This run uses the ASAP7 PDK with modified .lib files. The gates' delay, capacitance and power values were changed, so the results differ from those of the original ASAP7. The other PDK files (.lef, .gds, wire RC) are unchanged.

===== src/rtl/enc_pkg.sv =====
// Shared types and the decode function for the binary-to-vector encoder.
// The decode function works on a fixed maximum width; callers slice the low N_OUT bits.
package enc_pkg;

    typedef enum logic [1:0] {
        ENC_ONEHOT   = 2'b00,
        ENC_THERM    = 2'b01,
        ENC_ONEHOT_N = 2'b10,
        ENC_RSVD     = 2'b11
    } enc_mode_e;

    localparam int ENC_MAX_OUT  = 256;
    localparam int ENC_MAX_IN_W = 32;

    // Returns {err, vector}. Bits at and above n_out are always zero.
    function automatic logic [ENC_MAX_OUT:0] enc_decode(
        input logic [31:0] code,
        input logic [31:0] n_out,
        input enc_mode_e   mode
    );
        logic [ENC_MAX_OUT-1:0] vec;
        logic                   err;
        vec = '0;
        err = (code >= n_out) || (mode == ENC_RSVD);
        // Out-of-range codes fall out naturally: no index matches, every index is <= code.
        for (int i = 0; i < ENC_MAX_OUT; i++) begin
            if (32'(i) < n_out) begin
                case (mode)
                    ENC_ONEHOT:   vec[i] = (code == 32'(i));
                    ENC_THERM:    vec[i] = (32'(i) <= code);
                    ENC_ONEHOT_N: vec[i] = (code != 32'(i));
                    default:      vec[i] = 1'b0;
                endcase
            end
        end
        return {err, vec};
    endfunction

endpackage


===== src/rtl/enc_skid_buf.sv =====
// Two-entry valid/ready skid buffer: an output register plus one skid register.
// up_ready is a flop that tracks "skid empty", so it never depends on dn_ready.
module enc_skid_buf
    import enc_pkg::*;
#(
    parameter int W = 16
) (
    input  logic         clk,
    input  logic         rst,
    input  logic         up_valid,
    output logic         up_ready,
    input  logic [W-1:0] up_data,
    output logic         dn_valid,
    input  logic         dn_ready,
    output logic [W-1:0] dn_data
);

    logic         skid_valid;
    logic [W-1:0] skid_data;
    logic         accept;

    assign accept = up_valid && up_ready;

    // NOTE: non-blocking assignments keep every register update tied to the same edge.
    always_ff @(posedge clk or negedge rst) begin
        if (!rst) begin
            // NOTE: data registers are reset too, so a cleared block presents out=0.
            dn_valid   <= 1'b0;
            dn_data    <= '0;
            skid_valid <= 1'b0;
            skid_data  <= '0;
            up_ready   <= 1'b1;
        end else if (skid_valid) begin
            // Skid full implies output full and up_ready low: only draining is possible.
            if (dn_ready) begin
                dn_data    <= skid_data;
                skid_valid <= 1'b0;
                up_ready   <= 1'b1;
            end
        end else if (accept) begin
            if (!dn_valid || dn_ready) begin
                dn_data  <= up_data;
                dn_valid <= 1'b1;
            end else begin
                skid_data  <= up_data;
                skid_valid <= 1'b1;
                up_ready   <= 1'b0;
            end
        end else if (dn_ready) begin
            dn_valid <= 1'b0;
        end
    end

endmodule


===== src/rtl/enc_bin2onehot_pipe.sv =====
// Pipelined binary decoder (one-hot / thermometer / inverted one-hot) with skid
// buffering and a saturating out-of-range counter. Supports IN_W <= 32, N_OUT <= 256.
module enc_bin2onehot_pipe
    import enc_pkg::*;
#(
    parameter int IN_W  = 4,
    parameter int N_OUT = 15,
    parameter int CNT_W = 8
) (
    input  logic             clk,
    input  logic             rst,
    input  logic             in_valid,
    output logic             in_ready,
    input  logic [IN_W-1:0]  in,
    input  logic [1:0]       mode,
    output logic             out_valid,
    input  logic             out_ready,
    output logic [N_OUT-1:0] out,
    output logic             out_err,
    output logic [CNT_W-1:0] oor_cnt,
    input  logic             cnt_clr
);

    localparam logic [CNT_W-1:0] CNT_MAX = '1;

    logic [ENC_MAX_OUT:0] dec_full;
    logic [N_OUT:0]       payload;
    logic [N_OUT:0]       dn_payload;
    logic                 accept;
    logic                 oor;

    assign dec_full = enc_decode(32'(in), 32'(N_OUT), enc_mode_e'(mode));
    assign payload  = {dec_full[ENC_MAX_OUT], dec_full[N_OUT-1:0]};

    generate
        if (N_OUT < ENC_MAX_OUT) begin : g_unused
            logic unused_dec;
            assign unused_dec = ^dec_full[ENC_MAX_OUT-1:N_OUT];
        end
    endgenerate

    assign accept = in_valid && in_ready;
    // Full-width compare: with IN_W=4, N_OUT=15 the code 15 is out of range.
    assign oor    = 32'(in) >= 32'(N_OUT);

    always_ff @(posedge clk or negedge rst) begin
        if (!rst) begin
            oor_cnt <= '0;
        end else if (cnt_clr) begin
            oor_cnt <= '0;
        end else if (accept && oor && (oor_cnt != CNT_MAX)) begin
            oor_cnt <= oor_cnt + CNT_W'(1);
        end
    end

    enc_skid_buf #(
        .W (N_OUT + 1)
    ) u_skid (
        .clk      (clk),
        .rst      (rst),
        .up_valid (in_valid),
        .up_ready (in_ready),
        .up_data  (payload),
        .dn_valid (out_valid),
        .dn_ready (out_ready),
        .dn_data  (dn_payload)
    );

    assign out     = dn_payload[N_OUT-1:0];
    assign out_err = dn_payload[N_OUT];

endmodule


===== config.mk =====
export PLATFORM = asap7
export DESIGN_NAME = enc_bin2onehot_pipe
export DESIGN_NICKNAME = d
export VERILOG_FILES = /design/src/rtl/enc_pkg.sv /design/src/rtl/enc_skid_buf.sv /design/src/rtl/enc_bin2onehot_pipe.sv
export SDC_FILE = /design/constraint.sdc
export NUM_CORES = 1
export LEC_CHECK = 0
export BUFFER_PORTS_ARGS = -buffer_cell BUFx2_ASAP7_75t_R
export CAP_MARGIN = 20
export CORE_MARGIN = 0.5
export CORE_UTILIZATION = 45
export CORNER = WC
export CTS_CLUSTER_DIAMETER = 40
export DETAILED_ROUTE_END_ITERATION = 7
export PLACE_DENSITY_LB_ADDON = 0.25
export SLEW_MARGIN = 0
export SYNTH_ARGS = -nofsm -noshare
export SYNTH_HDL_FRONTEND = slang
export SYNTH_SLANG_ARGS = --single-unit
export WC_NLDM_LIB_FILES = /design/modified/asap7sc7p5t_AO_RVT_SS_nldm_211120.lib /design/modified/asap7sc7p5t_INVBUF_RVT_SS_nldm_220122.lib /design/modified/asap7sc7p5t_OA_RVT_SS_nldm_211120.lib /design/modified/asap7sc7p5t_SIMPLE_RVT_SS_nldm_211120.lib /design/modified/asap7sc7p5t_SEQ_RVT_SS_nldm_220123.lib

===== constraint.sdc =====
# times in ps, capacitances in fF
create_clock -name clk -period 470 [get_ports clk]
set_clock_uncertainty 5 [all_clocks]
set_input_delay 23.5 -clock clk [delete_from_list [all_inputs] [get_ports clk]]
set_output_delay 23.5 -clock clk [all_outputs]
set_load 2 [all_outputs]

===== asap7_excerpts/config.mk =====
# Excerpt of asap7/config.mk
# A value set with ?= is a default, which the design's own settings replace.
export DONT_USE_CELLS          = *x1p*_ASAP7* *xp*_ASAP7*
export DONT_USE_CELLS          += SDF* ICG*
export PLACE_DENSITY ?= 0.60
export MIN_ROUTING_LAYER       ?= M2
export MIN_CLK_ROUTING_LAYER   ?= M4
export MAX_ROUTING_LAYER       ?= M7

===== asap7_excerpts/tech.lef =====
# Excerpt of asap7/lef/asap7_tech_1x_201209.lef
LAYER M2
  TYPE ROUTING ;
  DIRECTION HORIZONTAL ;
  WIDTH 0.018 ;
  PITCH 0.045 0.036 ;
END M2
LAYER M3
  TYPE ROUTING ;
  DIRECTION VERTICAL ;
  PITCH 0.036 ;
  WIDTH 0.018 ;
END M3
LAYER M4
  TYPE ROUTING ;
  DIRECTION HORIZONTAL ;
  PITCH 0.048 ;
  WIDTH 0.024 ;
END M4
LAYER M5
  TYPE ROUTING ;
  DIRECTION VERTICAL ;
  PITCH 0.048 ;
  WIDTH 0.024 ;
END M5
LAYER M6
  TYPE ROUTING ;
  DIRECTION HORIZONTAL ;
  PITCH 0.064 ;
  WIDTH 0.032 ;
END M6
LAYER M7
  TYPE ROUTING ;
  DIRECTION VERTICAL ;
  PITCH 0.064 ;
  WIDTH 0.032 ;
  TYPE ROUTING ;
  DIRECTION VERTICAL ;
END M7
# Excerpt of asap7/lef/asap7sc7p5t_28_R_1x_220121a.lef
SITE asap7sc7p5t
  CLASS CORE ;
  SIZE 0.054 BY 0.270 ;
END asap7sc7p5t

===== asap7_excerpts/setRC.tcl =====
# Excerpt of asap7/setRC.tcl
# kohm/um and fF/um, for estimates until the routed wires are extracted.
set_layer_rc -layer M2 -resistance 4.62311E-02 -capacitance 1.84542E-01
set_layer_rc -layer M3 -resistance 3.63251E-02 -capacitance 1.53955E-01
set_layer_rc -layer M4 -resistance 2.03083E-02 -capacitance 1.89434E-01
set_layer_rc -layer M5 -resistance 1.93005E-02 -capacitance 1.71593E-01
set_layer_rc -layer M6 -resistance 1.18619E-02 -capacitance 1.76146E-01
set_layer_rc -layer M7 -resistance 1.25311E-02 -capacitance 1.47030E-01
set_wire_rc -signal -resistance 3.23151E-02 -capacitance 1.73323E-01
set_wire_rc -clock -resistance 5.13971E-02 -capacitance 1.44549E-01

===== asap7_excerpts/modified/cells.lib =====
/* Modified .lib (not the original ASAP7 values) */
/* Excerpt of the modified library that the flow read. Cells: for some kinds of gate, the type with
   the most total area after synthesis of the first run. It also covers part of the worst setup path
   after layout of the first run. Some of that path's arcs have their delay table, with only the
   index points near the path's slews and loads. Of an arc's conditions, only those that set its
   delay on the path are kept. The other tables are samples, cut to their first index points. All
   files have the units and conditions of the first. Everything else is left out. */
/* /design/modified/asap7sc7p5t_AO_RVT_SS_nldm_211120.lib (modified) */
library (asap7sc7p5t_AO_RVT_SS_nldm_211120) {
  delay_model : table_lookup;
  capacitive_load_unit (1,ff);
  leakage_power_unit : "1pW";
  time_unit : "1ps";
  voltage_unit : "1V";
  nom_voltage : 0.63;
  lu_table_template (delay_template_7x7_x1) {
    variable_1 : input_net_transition;
    variable_2 : total_output_net_capacitance;
  }
  cell (AO21x2_ASAP7_75t_R) {
    area : 0.10206;
    pin (Y) {
      direction : output;
      function : "(A1 * A2) + (B)";
      timing () {
        related_pin : "B";
        timing_sense : positive_unate;
        timing_type : combinational;
        when : "(!A1 * A2)";
        cell_fall (delay_template_7x7_x1) {
          index_1 ("40, 80");
          index_2 ("2.88, 5.76, 11.52");
          values ( \
            "79.5743, 92.7519, 115.814", \
            "92.2094, 105.763, 129.02" \
          );
        }
      }
    }
    pin (A1) {
      direction : input;
      capacitance : 0.355318;
      rise_capacitance : 0.355318;
      fall_capacitance : 0.350537;
    }
    pin (A2) {
      direction : input;
      capacitance : 0.365483;
      rise_capacitance : 0.365483;
      fall_capacitance : 0.365412;
    }
    pin (B) {
      direction : input;
      capacitance : 0.365899;
      rise_capacitance : 0.363308;
      fall_capacitance : 0.365899;
    }
  }
  cell (AOI21x1_ASAP7_75t_R) {
    area : 0.11664;
    leakage_power () {
      value : 1049.09;
    }
    pin (Y) {
      direction : output;
      function : "(!A1 * !B) + (!A2 * !B)";
    }
    pin (A1) {
      direction : input;
      capacitance : 0.71032;
      rise_capacitance : 0.704359;
      fall_capacitance : 0.71032;
    }
    pin (A2) {
      direction : input;
      capacitance : 0.610893;
      rise_capacitance : 0.610893;
      fall_capacitance : 0.609341;
    }
    pin (B) {
      direction : input;
      capacitance : 0.735781;
      rise_capacitance : 0.735781;
      fall_capacitance : 0.734326;
    }
  }
}
/* /design/modified/asap7sc7p5t_INVBUF_RVT_SS_nldm_220122.lib (modified) */
library (asap7sc7p5t_INVBUF_RVT_SS_nldm_211120) {
  lu_table_template (delay_template_7x7_x1) {
    variable_1 : input_net_transition;
    variable_2 : total_output_net_capacitance;
  }
  cell (BUFx2_ASAP7_75t_R) {
    area : 0.0729;
    leakage_power () {
      value : 1112.68;
    }
    pin (Y) {
      direction : output;
      function : "A";
    }
    pin (A) {
      direction : input;
      capacitance : 0.44572;
      rise_capacitance : 0.44572;
      fall_capacitance : 0.44561;
    }
  }
  cell (BUFx3_ASAP7_75t_R) {
    area : 0.08748;
    pin (Y) {
      direction : output;
      function : "A";
      timing () {
        related_pin : "A";
        timing_sense : positive_unate;
        timing_type : combinational;
        cell_rise (delay_template_7x7_x1) {
          index_1 ("40, 80");
          index_2 ("1.44, 2.88, 5.76");
          values ( \
            "39.6029, 44.022, 51.8197", \
            "50.954, 55.5553, 63.5591" \
          );
        }
      }
    }
    pin (A) {
      direction : input;
      capacitance : 0.517182;
      rise_capacitance : 0.517137;
      fall_capacitance : 0.517182;
    }
  }
  cell (BUFx6f_ASAP7_75t_R) {
    area : 0.1458;
    pin (Y) {
      direction : output;
      function : "A";
      timing () {
        related_pin : "A";
        timing_sense : positive_unate;
        timing_type : combinational;
        cell_fall (delay_template_7x7_x1) {
          index_1 ("20, 40, 80, 160");
          index_2 ("5.76, 11.52");
          values ( \
            "37.6652, 44.2706", \
            "45.7426, 52.3133", \
            "57.8966, 64.8594", \
            "73.984, 81.4308" \
          );
        }
      }
    }
    pin (A) {
      direction : input;
      capacitance : 0.984931;
      rise_capacitance : 0.984931;
      fall_capacitance : 0.983858;
    }
  }
  cell (INVx1_ASAP7_75t_R) {
    area : 0.04374;
    leakage_power () {
      value : 784.945;
    }
    pin (Y) {
      direction : output;
      function : "!A";
      timing () {
        related_pin : "A";
        timing_sense : negative_unate;
        timing_type : combinational;
        cell_rise (delay_template_7x7_x1) {
          index_1 ("5, 10, 20");
          index_2 ("0.72, 1.44, 2.88");
          values ( \
            "12.9168, 19.0103, 31.0423", \
            "15.2172, 21.3526, 33.3984", \
            "19.773, 26.0374, 38.1103" \
          );
        }
      }
    }
    pin (A) {
      direction : input;
      capacitance : 0.428287;
      rise_capacitance : 0.428287;
      fall_capacitance : 0.427803;
    }
  }
}
/* /design/modified/asap7sc7p5t_OA_RVT_SS_nldm_211120.lib (modified) */
library (asap7sc7p5t_OA_RVT_SS_nldm_211120) {
  lu_table_template (delay_template_7x7_x1) {
    variable_1 : input_net_transition;
    variable_2 : total_output_net_capacitance;
  }
  power_lut_template (power_template_7x7_x1) {
    variable_1 : input_transition_time;
    variable_2 : total_output_net_capacitance;
  }
  cell (OA21x2_ASAP7_75t_R) {
    area : 0.10206;
    leakage_power () {
      value : 1796.89;
    }
    pin (Y) {
      direction : output;
      function : "(A1 * B) + (A2 * B)";
      timing () {
        related_pin : "B";
        timing_sense : positive_unate;
        timing_type : combinational;
        when : "(A1 * !A2)";
        cell_rise (delay_template_7x7_x1) {
          index_1 ("40, 80, 160");
          index_2 ("1.44, 2.88, 5.76");
          values ( \
            "51.0381, 58.3919, 71.2597", \
            "61.5208, 69.089, 82.194", \
            "76.7848, 84.6988, 98.0335" \
          );
        }
      }
      internal_power () {
        related_pin : "B";
        when : "(!A1 * A2)";
        rise_power (power_template_7x7_x1) {
          index_1 ("5, 10, 20");
          index_2 ("1.44, 2.88, 5.76");
          values ( \
            "0.104617, 0.109213, 0.113495", \
            "0.103153, 0.107587, 0.111943", \
            "0.100681, 0.104696, 0.109046" \
          );
        }
      }
    }
    pin (A1) {
      direction : input;
      capacitance : 0.518135;
      rise_capacitance : 0.513414;
      fall_capacitance : 0.518135;
    }
    pin (A2) {
      direction : input;
      capacitance : 0.548353;
      rise_capacitance : 0.548353;
      fall_capacitance : 0.547566;
    }
    pin (B) {
      direction : input;
      capacitance : 0.536924;
      rise_capacitance : 0.536924;
      fall_capacitance : 0.530802;
    }
  }
}
/* /design/modified/asap7sc7p5t_SIMPLE_RVT_SS_nldm_211120.lib (modified) */
library (asap7sc7p5t_SIMPLE_RVT_SS_nldm_211120) {
  lu_table_template (delay_template_7x7_x1) {
    variable_1 : input_net_transition;
    variable_2 : total_output_net_capacitance;
  }
  power_lut_template (power_template_7x7_x1) {
    variable_1 : input_transition_time;
    variable_2 : total_output_net_capacitance;
  }
  cell (AND3x1_ASAP7_75t_R) {
    area : 0.08748;
    leakage_power () {
      value : 1266.55;
    }
    pin (Y) {
      direction : output;
      function : "(A * B * C)";
      timing () {
        related_pin : "A";
        timing_sense : positive_unate;
        timing_type : combinational;
        cell_rise (delay_template_7x7_x1) {
          index_1 ("5, 10, 20");
          index_2 ("0.72, 1.44");
          values ( \
            "32.6866, 38.6328", \
            "33.9204, 39.8316", \
            "36.7486, 42.6771" \
          );
        }
      }
    }
    pin (A) {
      direction : input;
      capacitance : 0.499288;
      rise_capacitance : 0.497812;
      fall_capacitance : 0.499288;
    }
    pin (B) {
      direction : input;
      capacitance : 0.465131;
      rise_capacitance : 0.465131;
      fall_capacitance : 0.456805;
    }
    pin (C) {
      direction : input;
      capacitance : 0.464412;
      rise_capacitance : 0.464412;
      fall_capacitance : 0.454478;
    }
  }
  cell (NAND2x1_ASAP7_75t_R) {
    area : 0.08748;
    leakage_power () {
      value : 581.343;
    }
    pin (Y) {
      direction : output;
      function : "(!A) + (!B)";
      timing () {
        related_pin : "A";
        timing_sense : negative_unate;
        timing_type : combinational;
        cell_rise (delay_template_7x7_x1) {
          index_1 ("5, 10");
          index_2 ("0.72, 1.44");
          values ( \
            "22.6443, 29.8245", \
            "25.1316, 32.3734" \
          );
        }
      }
      internal_power () {
        related_pin : "B";
        rise_power (power_template_7x7_x1) {
          index_1 ("5, 10, 20");
          index_2 ("0.72, 1.44, 2.88");
          values ( \
            "0.119222, 0.122951, 0.125664", \
            "0.114326, 0.118995, 0.122229", \
            "0.110523, 0.113042, 0.117757" \
          );
        }
      }
    }
    pin (A) {
      direction : input;
      capacitance : 0.989642;
      rise_capacitance : 0.989642;
      fall_capacitance : 0.954889;
    }
    pin (B) {
      direction : input;
      capacitance : 0.989155;
      rise_capacitance : 0.989057;
      fall_capacitance : 0.989155;
    }
  }
  cell (NOR2x1_ASAP7_75t_R) {
    area : 0.08748;
    leakage_power () {
      value : 1041.45;
    }
    pin (Y) {
      direction : output;
      function : "(!A * !B)";
      timing () {
        related_pin : "A";
        timing_sense : negative_unate;
        timing_type : combinational;
        cell_rise (delay_template_7x7_x1) {
          index_1 ("5, 10, 20");
          index_2 ("0.72, 1.44");
          values ( \
            "17.152, 22.8716", \
            "19.1595, 24.9215", \
            "22.6347, 28.4398" \
          );
        }
      }
    }
    pin (A) {
      direction : input;
      capacitance : 0.667546;
      rise_capacitance : 0.648295;
      fall_capacitance : 0.667546;
    }
    pin (B) {
      direction : input;
      capacitance : 0.678514;
      rise_capacitance : 0.678514;
      fall_capacitance : 0.677291;
    }
  }
  cell (OR3x1_ASAP7_75t_R) {
    area : 0.08748;
    leakage_power () {
      value : 1009.46;
    }
    pin (Y) {
      direction : output;
      function : "(A) + (B) + (C)";
      timing () {
        related_pin : "A";
        timing_sense : positive_unate;
        timing_type : combinational;
        cell_rise (delay_template_7x7_x1) {
          index_1 ("5, 10");
          index_2 ("0.72, 1.44");
          values ( \
            "19.0583, 23.8864", \
            "20.786, 25.6379" \
          );
        }
      }
    }
    pin (A) {
      direction : input;
      capacitance : 0.472294;
      rise_capacitance : 0.472294;
      fall_capacitance : 0.471658;
    }
    pin (B) {
      direction : input;
      capacitance : 0.439377;
      rise_capacitance : 0.433706;
      fall_capacitance : 0.439377;
    }
    pin (C) {
      direction : input;
      capacitance : 0.439825;
      rise_capacitance : 0.432141;
      fall_capacitance : 0.439825;
    }
  }
  cell (TIEHIx1_ASAP7_75t_R) {
    area : 0.04374;
    leakage_power () {
      value : 0.710968;
    }
    pin (H) {
      direction : output;
      function : "1";
    }
  }
  cell (XNOR2x2_ASAP7_75t_R) {
    area : 0.16038;
    leakage_power () {
      value : 3279.96;
    }
    pin (Y) {
      direction : output;
      function : "(A * B) + (!A * !B)";
      timing () {
        related_pin : "A";
        timing_sense : positive_unate;
        timing_type : combinational;
        when : "B";
        cell_rise (delay_template_7x7_x1) {
          index_1 ("5, 10, 20");
          index_2 ("1.44, 2.88, 5.76");
          values ( \
            "33.1927, 39.3184, 49.9026", \
            "34.5702, 40.6981, 51.2833", \
            "37.2852, 43.4018, 53.9903" \
          );
        }
      }
    }
    pin (A) {
      direction : input;
      capacitance : 0.857081;
      rise_capacitance : 0.856308;
      fall_capacitance : 0.857081;
    }
    pin (B) {
      direction : input;
      capacitance : 0.815851;
      rise_capacitance : 0.815851;
      fall_capacitance : 0.734966;
    }
  }
}
/* /design/modified/asap7sc7p5t_SEQ_RVT_SS_nldm_220123.lib (modified) */
library (asap7sc7p5t_SEQ_RVT_SS_nldm_220123) {
  lu_table_template (delay_template_7x7) {
    variable_1 : input_net_transition;
    variable_2 : total_output_net_capacitance;
  }
  power_lut_template (passive_power_template_7x1) {
    variable_1 : input_transition_time;
  }
  cell (DFFASRHQNx1_ASAP7_75t_R) {
    area : 0.37908;
    leakage_power () {
      value : 4084.48;
    }
    pin (QN) {
      direction : output;
      function : "IQN";
      timing () {
        related_pin : "CLK";
        timing_sense : non_unate;
        timing_type : rising_edge;
        cell_rise (delay_template_7x7) {
          index_1 ("40, 80");
          index_2 ("1.44, 2.88, 5.76");
          values ( \
            "128.702, 146.762, 176.674", \
            "143.308, 161.371, 191.282" \
          );
        }
      }
    }
    pin (CLK) {
      direction : input;
      capacitance : 0.390584;
      rise_capacitance : 0.390584;
      fall_capacitance : 0.390056;
      internal_power () {
        when : "(!D * !RESETN * !SETN * !QN)";
        rise_power (passive_power_template_7x1) {
          index_1 ("5, 10, 20");
          values ( \
            "0.203777, 0.202268, 0.199878" \
          );
        }
      }
    }
    pin (D) {
      direction : input;
      capacitance : 0.47503;
      rise_capacitance : 0.47503;
      fall_capacitance : 0.469524;
    }
    pin (RESETN) {
      direction : input;
      capacitance : 0.633622;
      rise_capacitance : 0.633622;
      fall_capacitance : 0.630959;
    }
    pin (SETN) {
      direction : input;
      capacitance : 0.923769;
      rise_capacitance : 0.923769;
      fall_capacitance : 0.92331;
    }
    ff (IQN,IQNN) {
      clear : "!SETN";
      clocked_on : "CLK";
      next_state : "!D";
      preset : "!RESETN";
    }
  }
}

(results with the modified .lib)
# ---- Use of the excerpt's cells after synthesis of the first run
# lib_cell count area_um2
set synth_cell_usage {}
lappend synth_cell_usage {DFFASRHQNx1 43 16.300}
lappend synth_cell_usage {OA21x2 31 3.164}
lappend synth_cell_usage {NAND2x1 28 2.449}
lappend synth_cell_usage {AOI21x1 16 1.866}
lappend synth_cell_usage {AND3x1 18 1.575}
lappend synth_cell_usage {INVx1 35 1.531}
lappend synth_cell_usage {BUFx2 19 1.385}
lappend synth_cell_usage {OR3x1 13 1.137}
lappend synth_cell_usage {XNOR2x2 6 0.962}
lappend synth_cell_usage {NOR2x1 7 0.612}
lappend synth_cell_usage {BUFx3 4 0.350}
lappend synth_cell_usage {BUFx6f 2 0.292}
lappend synth_cell_usage {TIEHIx1 1 0.044}
lappend synth_cell_usage {{types not in the excerpt (18)} 75 8.150}
lappend synth_cell_usage {total 298 39.818}

# ---- Slew, load and delay along the final worst setup path of the first run
# With extracted wires. A load is pins plus wire; the timer also models wire resistance, so a delay can differ from the table's value at that load.
dict set report layout_launch {
  kind {flip-flop to flip-flop}
  launch_clk_at_ps 90.2
}
# lib_cell arc edge_in_out input_wire_delay_ps in_slew_ps load_fF arc_delay_ps t_out_ps
set layout_path_arcs {}
lappend layout_path_arcs {DFFASRHQNx1 {CLK to QN} {rise to rise} 0.0 58.2 1.73 139.0 229.2}
lappend layout_path_arcs {BUFx3 {A to Y} {rise to rise} 0.1 61.6 1.50 45.9 275.2}
lappend layout_path_arcs {AOI21x1 {A2 to Y} {rise to fall} 0.2 18.3 1.95 30.1 305.4}
lappend layout_path_arcs {AO21x2 {B to Y} {fall to fall} 0.1 61.2 3.68 89.8 395.3}
lappend layout_path_arcs {BUFx6f {A to Y} {fall to fall} 0.4 46.1 6.12 47.8 443.4}
lappend layout_path_arcs {AOI21x1 {A2 to Y} {fall to rise} 0.4 22.0 0.71 29.1 472.9}
lappend layout_path_arcs {OA21x2 {B to Y} {rise to rise} 0.1 43.8 1.23 50.9 523.8}
dict set report layout_path_end {
  arrival_ps 524.0
  required_ps 525.6
  setup_slack_ps 1.7
}

(results with the modified .lib)
==> results of run 1 <==
## what timing repair did
item                                    in CTS  in global routing
endpoints found under the setup margin       8                 27
pin swaps                                    1                  4
hold endpoints to repair                    37                  1
resized for setup                            2                  5
setup buffers                                1                  9
cloned                                       0                  2
hold buffers                                11                  1
## stage by stage
step | setup TNS (ps) | hold WS, ps | std cells | cell area, um^2 | power, uW
6_report | 0 | 6.58 | 476 | 49.5 | 314
5_1_grt | -94.5 | 2.12 | 476 | 49.5 | 327
4_1_cts | 0 | 0.0814 | 464 | 48.2 | 308
3_5_place_dp | 0 | 41.7 | 445 | 46.8 | 278
3_3_place_gp | 0 | 42.8 | 445 | 46.8 | 276
2_1_floorplan | -39.9 | -38.9 | 340 | 41.9 | 248
## state kept, by name (all words and copies together) (netlist names)
| name | count |
|---|---|
| u_skid.skid_valid | 1 |
| u_skid.up_ready | 1 |
| u_skid.dn_valid | 1 |
| u_skid.skid_data | 16 |
| oor_cnt | 8 |
| u_skid.dn_data | 16 |
## cell families (layout without fill, tap and decap cells)
family                 Yosys count  count (layout)  synth area share
flip-flops                      43              43             0.409
AND/OR/NAND/NOR                 88              88             0.200
XOR/XNOR                         7               7            0.0282
buffers and inverters           63             131            0.0937
AO/OA/AOI/OAI                   96              96             0.267
other                            1              43           0.00110
## cell usage in the layout (no fill, tap or decap), types with 10 or more instances in the layout
| master | count |
|---|---|
| BUFx3 | 29 |
| AO21x1 | 16 |
| OAI21x1 | 11 |
| TIEHIx1 | 43 |
| BUFx2 | 55 |
| OR3x1 | 12 |
| OA211x2 | 10 |
| DFFASRHQNx1 | 43 |
| AND3x1 | 18 |
| INVx1 | 34 |
| OA21x2 | 31 |
| NAND2x1 | 26 |
| AOI21x1 | 16 |
## metal layers
layer  wire, um  vias to the layer above
M7            0                        -
M1            -                     1175
M6            0                        0
M5           16                        0
M4           89                       20
M3          392                      204
M2          283                     1657
## worst max-delay path by stage
stage	from	endpoint	slack, ps	cells after the start
global placement	u_skid.up_ready	u_skid.dn_data[9]	13	6
detailed placement	u_skid.skid_valid	u_skid.skid_data[11]	6	6
CTS	u_skid.dn_valid	u_skid.skid_data[11]	0.5	5
finish	u_skid.skid_valid	u_skid.dn_data[9]	2	6
floorplan	u_skid.skid_valid	u_skid.dn_data[15]	-16	5
global route	u_skid.skid_valid	u_skid.dn_data[9]	-11	6
## cell type report
type / instances / area share
tap: 68 / 0.0401
timing repair buffer: 86 / 0.146
clock buffer: 5 / 0.00737
sequential: 43 / 0.329
multi-input combinational: 191 / 0.402
clock inverter: 2 / 0.00265
tie: 43 / 0.0380
inverter: 38 / 0.0348
## critical path, stage by stage, from the launching register on
cell and delay [ps]:
DFFASRHQNx1 139, BUFx3 46, AOI21x1 30, AO21x2 90, BUFx6f 48, AOI21x1 29
OA21x2 51
## power by group
part | switching [uW] | leakage (uW) | internal, uW | total, uW
sequential | 20.0 | 0.108 | 122 | 142
combinational | 74.7 | 0.273 | 66.9 | 142
clock | 23.9 | 0.00474 | 5.81 | 29.7
==> results by group, run 1 <==
Final layout
  • Multi-input logic area: around 20 um^2
  • Reg area: 16.3 um^2
  • Layout Nets: around 420
  • ANT cells: 0
  • Finished Core Util: 0.577
  • Fillers: 494
  • Synth-to-layout area growth: 24.3%
  • Share of cells above drive strength 1: 0.402

Clock network
  • CTS Root Cell: BUFx2
  • Worst-Skew Late Latency: between 90 and 100 ps
  • CTS tree: done
  • Clk sinks: 43
  • CTS Buffer Depth: 2
  • Worst-path clk slew: 63 ps
  • CTS Buf Count: 5
  • H-tree Lvls: 2

Synth
  • Post-synth cell types: 31
  • Top cells by area, synth: DFFASRHQNx1 41%, OA21x2 7.9%, NAND2x1 6.2%
  • Async set or reset register ratio after synthesis: 1.00
  • Mean Syn Cell Area: about 0.13 um^2
  • Yosys top cell area share: 0.409
  • Most used DFF post-synth: DFFASRHQNx1
  • Yosys reg bits: 43
  • Mapped cell area: 39.8 um^2
  • Warnings, synthesis: 1
  • Cell with the most instances after synthesis: DFFASRHQNx1
  • Sequential element share of the synthesized area: 0.409
  • Commonest cells post-synth: 43 x DFFASRHQNx1, 35 x INVx1, 31 x OA21x2
  • Area leader, netlist: DFFASRHQNx1
  • Cells after Synth: between 200 and 300

Route
  • DRT antenna net count: 0
  • Routed wire length: 782 um
  • DR DRC count: 0
  • Vias: 3056
  • First drt pass iteration count: 2
  • Wirelength per Cell: 1.64 um
  • DRT iter0 DRCs: 87
  • Vias/cell: 6.42

Place
  • Pre-CTS setup slack: approximately 6.1 ps
  • Placer congestion estimate: slightly above 0.5
  • Placed wire-length estimate: 576 um
  • Number of port buffers: 36

Hold path
  • Hold Path Stages: 3
  • Hold Path End: u_skid.dn_valid
  • Hold path start: in_valid
  • Hold Crit Class: primary input to register

Global route
  • Vias in the first global route: roughly 2800
  • Global-route wire length before repair: ~1.3 mm
  • M3 GRT Util: 0.176
  • Global routing's busiest layer: M2
  • GRT Total Usage: 0.0888
  • Largest net degree at the start of global routing: 27
  • Grt ovf: 0
  • Grt M4 use: 0.0204
  • M2 usage: 0.216

Critical path
  • CP Launch Type: register
  • Worst Path Max Fanout: 8
  • WP data arrival: 524 ps
  • Worst Setup End Kind: register
  • R2R cell count: 6
  • Critical path type: register to register
  • Reg2reg start: u_skid.skid_valid
  • R2r setup slk: 2 ps
  • Reg-to-Reg End: u_skid.dn_data[9]
  • WP data required: 526 ps

STA
  • Fin. max-slew vios: 0
  • Max transition margin: 0.410
  • Period minus WS final: 468 ps
  • RSZ-0062 raised after global routing: true
  • Peak Freq: 2140 MHz
  • Hold Violations, Final: 0
  • Final period util: 0.996
  • Final setup margin: between 1.5 and 2 ps
  • Measured slew at the worst slew-check pin: 189 ps
  • Endpoints failing setup: 0

Power and ir drop
  • Peak supply drop: 1960 uV
  • Power density over the cells: 6340 mW/mm^2
  • Static leakage: 0.385 uW

Floorplanning
  • Io pins: 37
  • Cell Rows: 34
  • Chip Width: 10.4 um
  • Full die area: around 110 um^2
  • Core region area: 85.8 um^2
  • Initial core utilization: 0.464
  • Die height: between 10 and 15 um

Status
  • Status: completed

Job
  • Max-Cap Viols: 0
Power figures use the tool's default switching activity.
==> inputs of run 2 (changes only) <==
--- a/config.mk
+++ b/config.mk
@@ -7,6 +7,7 @@
 export LEC_CHECK = 0
 export BUFFER_PORTS_ARGS = -buffer_cell BUFx2_ASAP7_75t_R
 export CAP_MARGIN = 20
+export CORE_ASPECT_RATIO = 1.2
 export CORE_MARGIN = 0.5
 export CORE_UTILIZATION = 45
 export CORNER = WC
(results with the modified .lib)
==> run 2 against run 1 <==
  * Utilization fell by 1.9 points
  * Routed wire length fell by 2.0%
  * First-iteration DRC count fell by 31%
  * Cell count did not move
  * Register-to-register slack improved by 7 ps
  * Via count fell by 2.7%
  * Combinational power fell by 4%
  * Hold slack improved by 4.7 ps
  * Fmax rose by 1.6%
  * Non-clock buffer count fell by 7
  * Clock power fell by 5%
  * Critical endpoint is now oor_cnt[3]
  * Largest cell class unchanged
==> results by group, run 2 (synthesized netlist as in run 1, its figures left out) <==
STA
  • Fin. max-slew vios: 0
  • Measured slew at the worst slew-check pin: between 100 and 150 ps
  • Final setup margin: 8.85 ps
  • Final period util: 0.981
  • Endpoints failing setup: 0
  • Peak Freq: 2170 MHz
  • Max transition margin: 0.534
  • Hold Violations, Final: 0
  • RSZ-0062 raised after global routing: true
  • Period minus WS final: 461 ps

Final layout
  • Multi-input logic area: 19.8 um^2
  • Fillers: 505
  • Synth-to-layout area growth: 22.7%
  • Share of cells above drive strength 1: 0.380
  • Regs by FF count: u_skid.dn_data: 16 flops, u_skid.skid_data: 16 flops, oor_cnt: 8 flops
  • Layout Nets: approximately 410
  • Most frequent cells in the layout: 51 x BUFx2, 43 x DFFASRHQNx1, 43 x TIEHIx1
  • Most common cell after layout, fill and taps aside: BUFx2
  • ANT cells: 0
  • Reg area: approximately 16 um^2
  • Finished Core Util: 0.558

Clock network
  • CTS tree: done
  • Clk sinks: 43
  • CTS Buf Count: 5
  • H-tree Lvls: 2
  • Worst-path clk slew: 58 ps
  • CTS Root Cell: BUFx2
  • CTS Buffer Depth: 2
  • Worst-Skew Late Latency: between 90 and 100 ps

Floorplanning
  • Full die area: 108 um^2
  • Chip Width: between 9 and 10 um
  • Cell Rows: 38
  • Die height: 11.3 um
  • Core region area: around 90 um^2
  • Initial core utilization: 0.455
  • Io pins: 37

Place
  • Placer congestion estimate: 0.543
  • Placed wire-length estimate: between 500 and 600 um
  • Pre-CTS setup slack: 1.93 ps
  • Number of port buffers: 36

Status
  • Status: completed

Critical path
  • Slowest CP cell: DFFASRHQNx1
  • R2r setup slk: 9 ps
  • WP data arrival: a little over 500 ps
  • Bufs and invs on worst path: 1
  • Family with the most delay on the worst path: simple AND/OR/NAND/NOR gates
  • CP Launch Type: register
  • CP max stage delay: 145 ps
  • Worst Setup End Kind: register
  • Critical path type: register to register
  • Worst Path Max Fanout: 7
  • WP data required: 528 ps
  • CP cell instances: BUFx3 -> OR4x2 -> OR5x1 -> XNOR2x2 -> AND2x2

Route
  • Routed wire length: 766 um
  • Vias: 2973
  • First drt pass iteration count: 4
  • WL M3: 413 um
  • DRT iter0 DRCs: 60
  • DR WL M4: about 53 um
  • DRT antenna net count: 0
  • DR DRC count: 0
  • Vias/cell: 6.25
  • Wirelength per Cell: 1.61 um
  • M2 WL: 284 um

Power and ir drop
  • Power density over the cells: 6260 mW/mm^2
  • Static leakage: 0.373 uW
  • Total Power: around 310 uW
  • Peak supply drop: 1730 uV

Job
  • Max-Cap Viols: 0

Hold path
  • Hold Crit Class: primary input to register

Global route
  • Largest net degree at the start of global routing: 23
  • Grt ovf: 0
  • Vias in the first global route: 2755
  • Global-route wire length before repair: between 1 and 1.5 mm
  • GRT Total Usage: 0.0928
==> run 2: timing repair <==
item | CTS | global route
gates resized for setup | 0 | 4
hold buffers | 10 | 0
gates cloned | 0 | 0
pin swaps | 0 | 5
endpoints found under the setup margin | 11 | 15
hold endpoints to repair | 31 | 0
setup buffers | 1 | 2
==> run 2: where the power goes <==
group	switching (uW)	internal, uW	leakage, uW
logic	72.1	63.4	0.262
registers	19.6	122	0.108
clock network	22.8	5.31	0.00317
==> run 2: per-stage QoR <==
step / instances / cell area [um^2] / hold slack, ps / setup TNS (ps)
final: 476 / 48.8 / 11.2 / 0
after global routing: 476 / 48.8 / 4.71 / -4.86
after CTS: 474 / 48.5 / 6.68 / 0
after detailed placement: 457 / 47.3 / 43.6 / 0
after global placement: 457 / 47.3 / 42.9 / 0
after floorplan: 340 / 41.9 / -38.9 / -39.9
==> run 2: path summary, 6_finish.rpt <==
kind,start,to,cells after the start
max,u_skid.up_ready,oor_cnt[3],5
min,in[0],u_skid.skid_data[14],4
max reg2reg,u_skid.up_ready,oor_cnt[3],5
min reg2reg,u_skid.dn_data[14],u_skid.dn_data[14],1
max in group asynchronous,rst,u_skid.up_ready,5
min in group asynchronous,rst,oor_cnt[4],5
==> run 2: area by class of cell <==
type | instances | area share
Sequential cell | 43 | 0.334
Multi-Input combinational cell | 191 | 0.406
Tie cell | 43 | 0.0385
Timing Repair Buffer | 79 | 0.133
Inverter | 38 | 0.0352
Tap cell | 76 | 0.0454
Clock inverter | 1 | 0.000896
Clock buffer | 5 | 0.00746
==> run 2: per-layer routing <==
metal  GRT usage  up-vias
M6             0        0
M7             0        -
M2         0.214     1651
M1             -     1160
M3         0.197      138
M4        0.0151       22
M5        0.0258        2
==> run 2: tightest hold or removal path: cells and delay by family <==
family / cells / cell delay [ps]
buffers and inverters: 1 / 38
AOI/OAI and AO/OA: 3 / 89
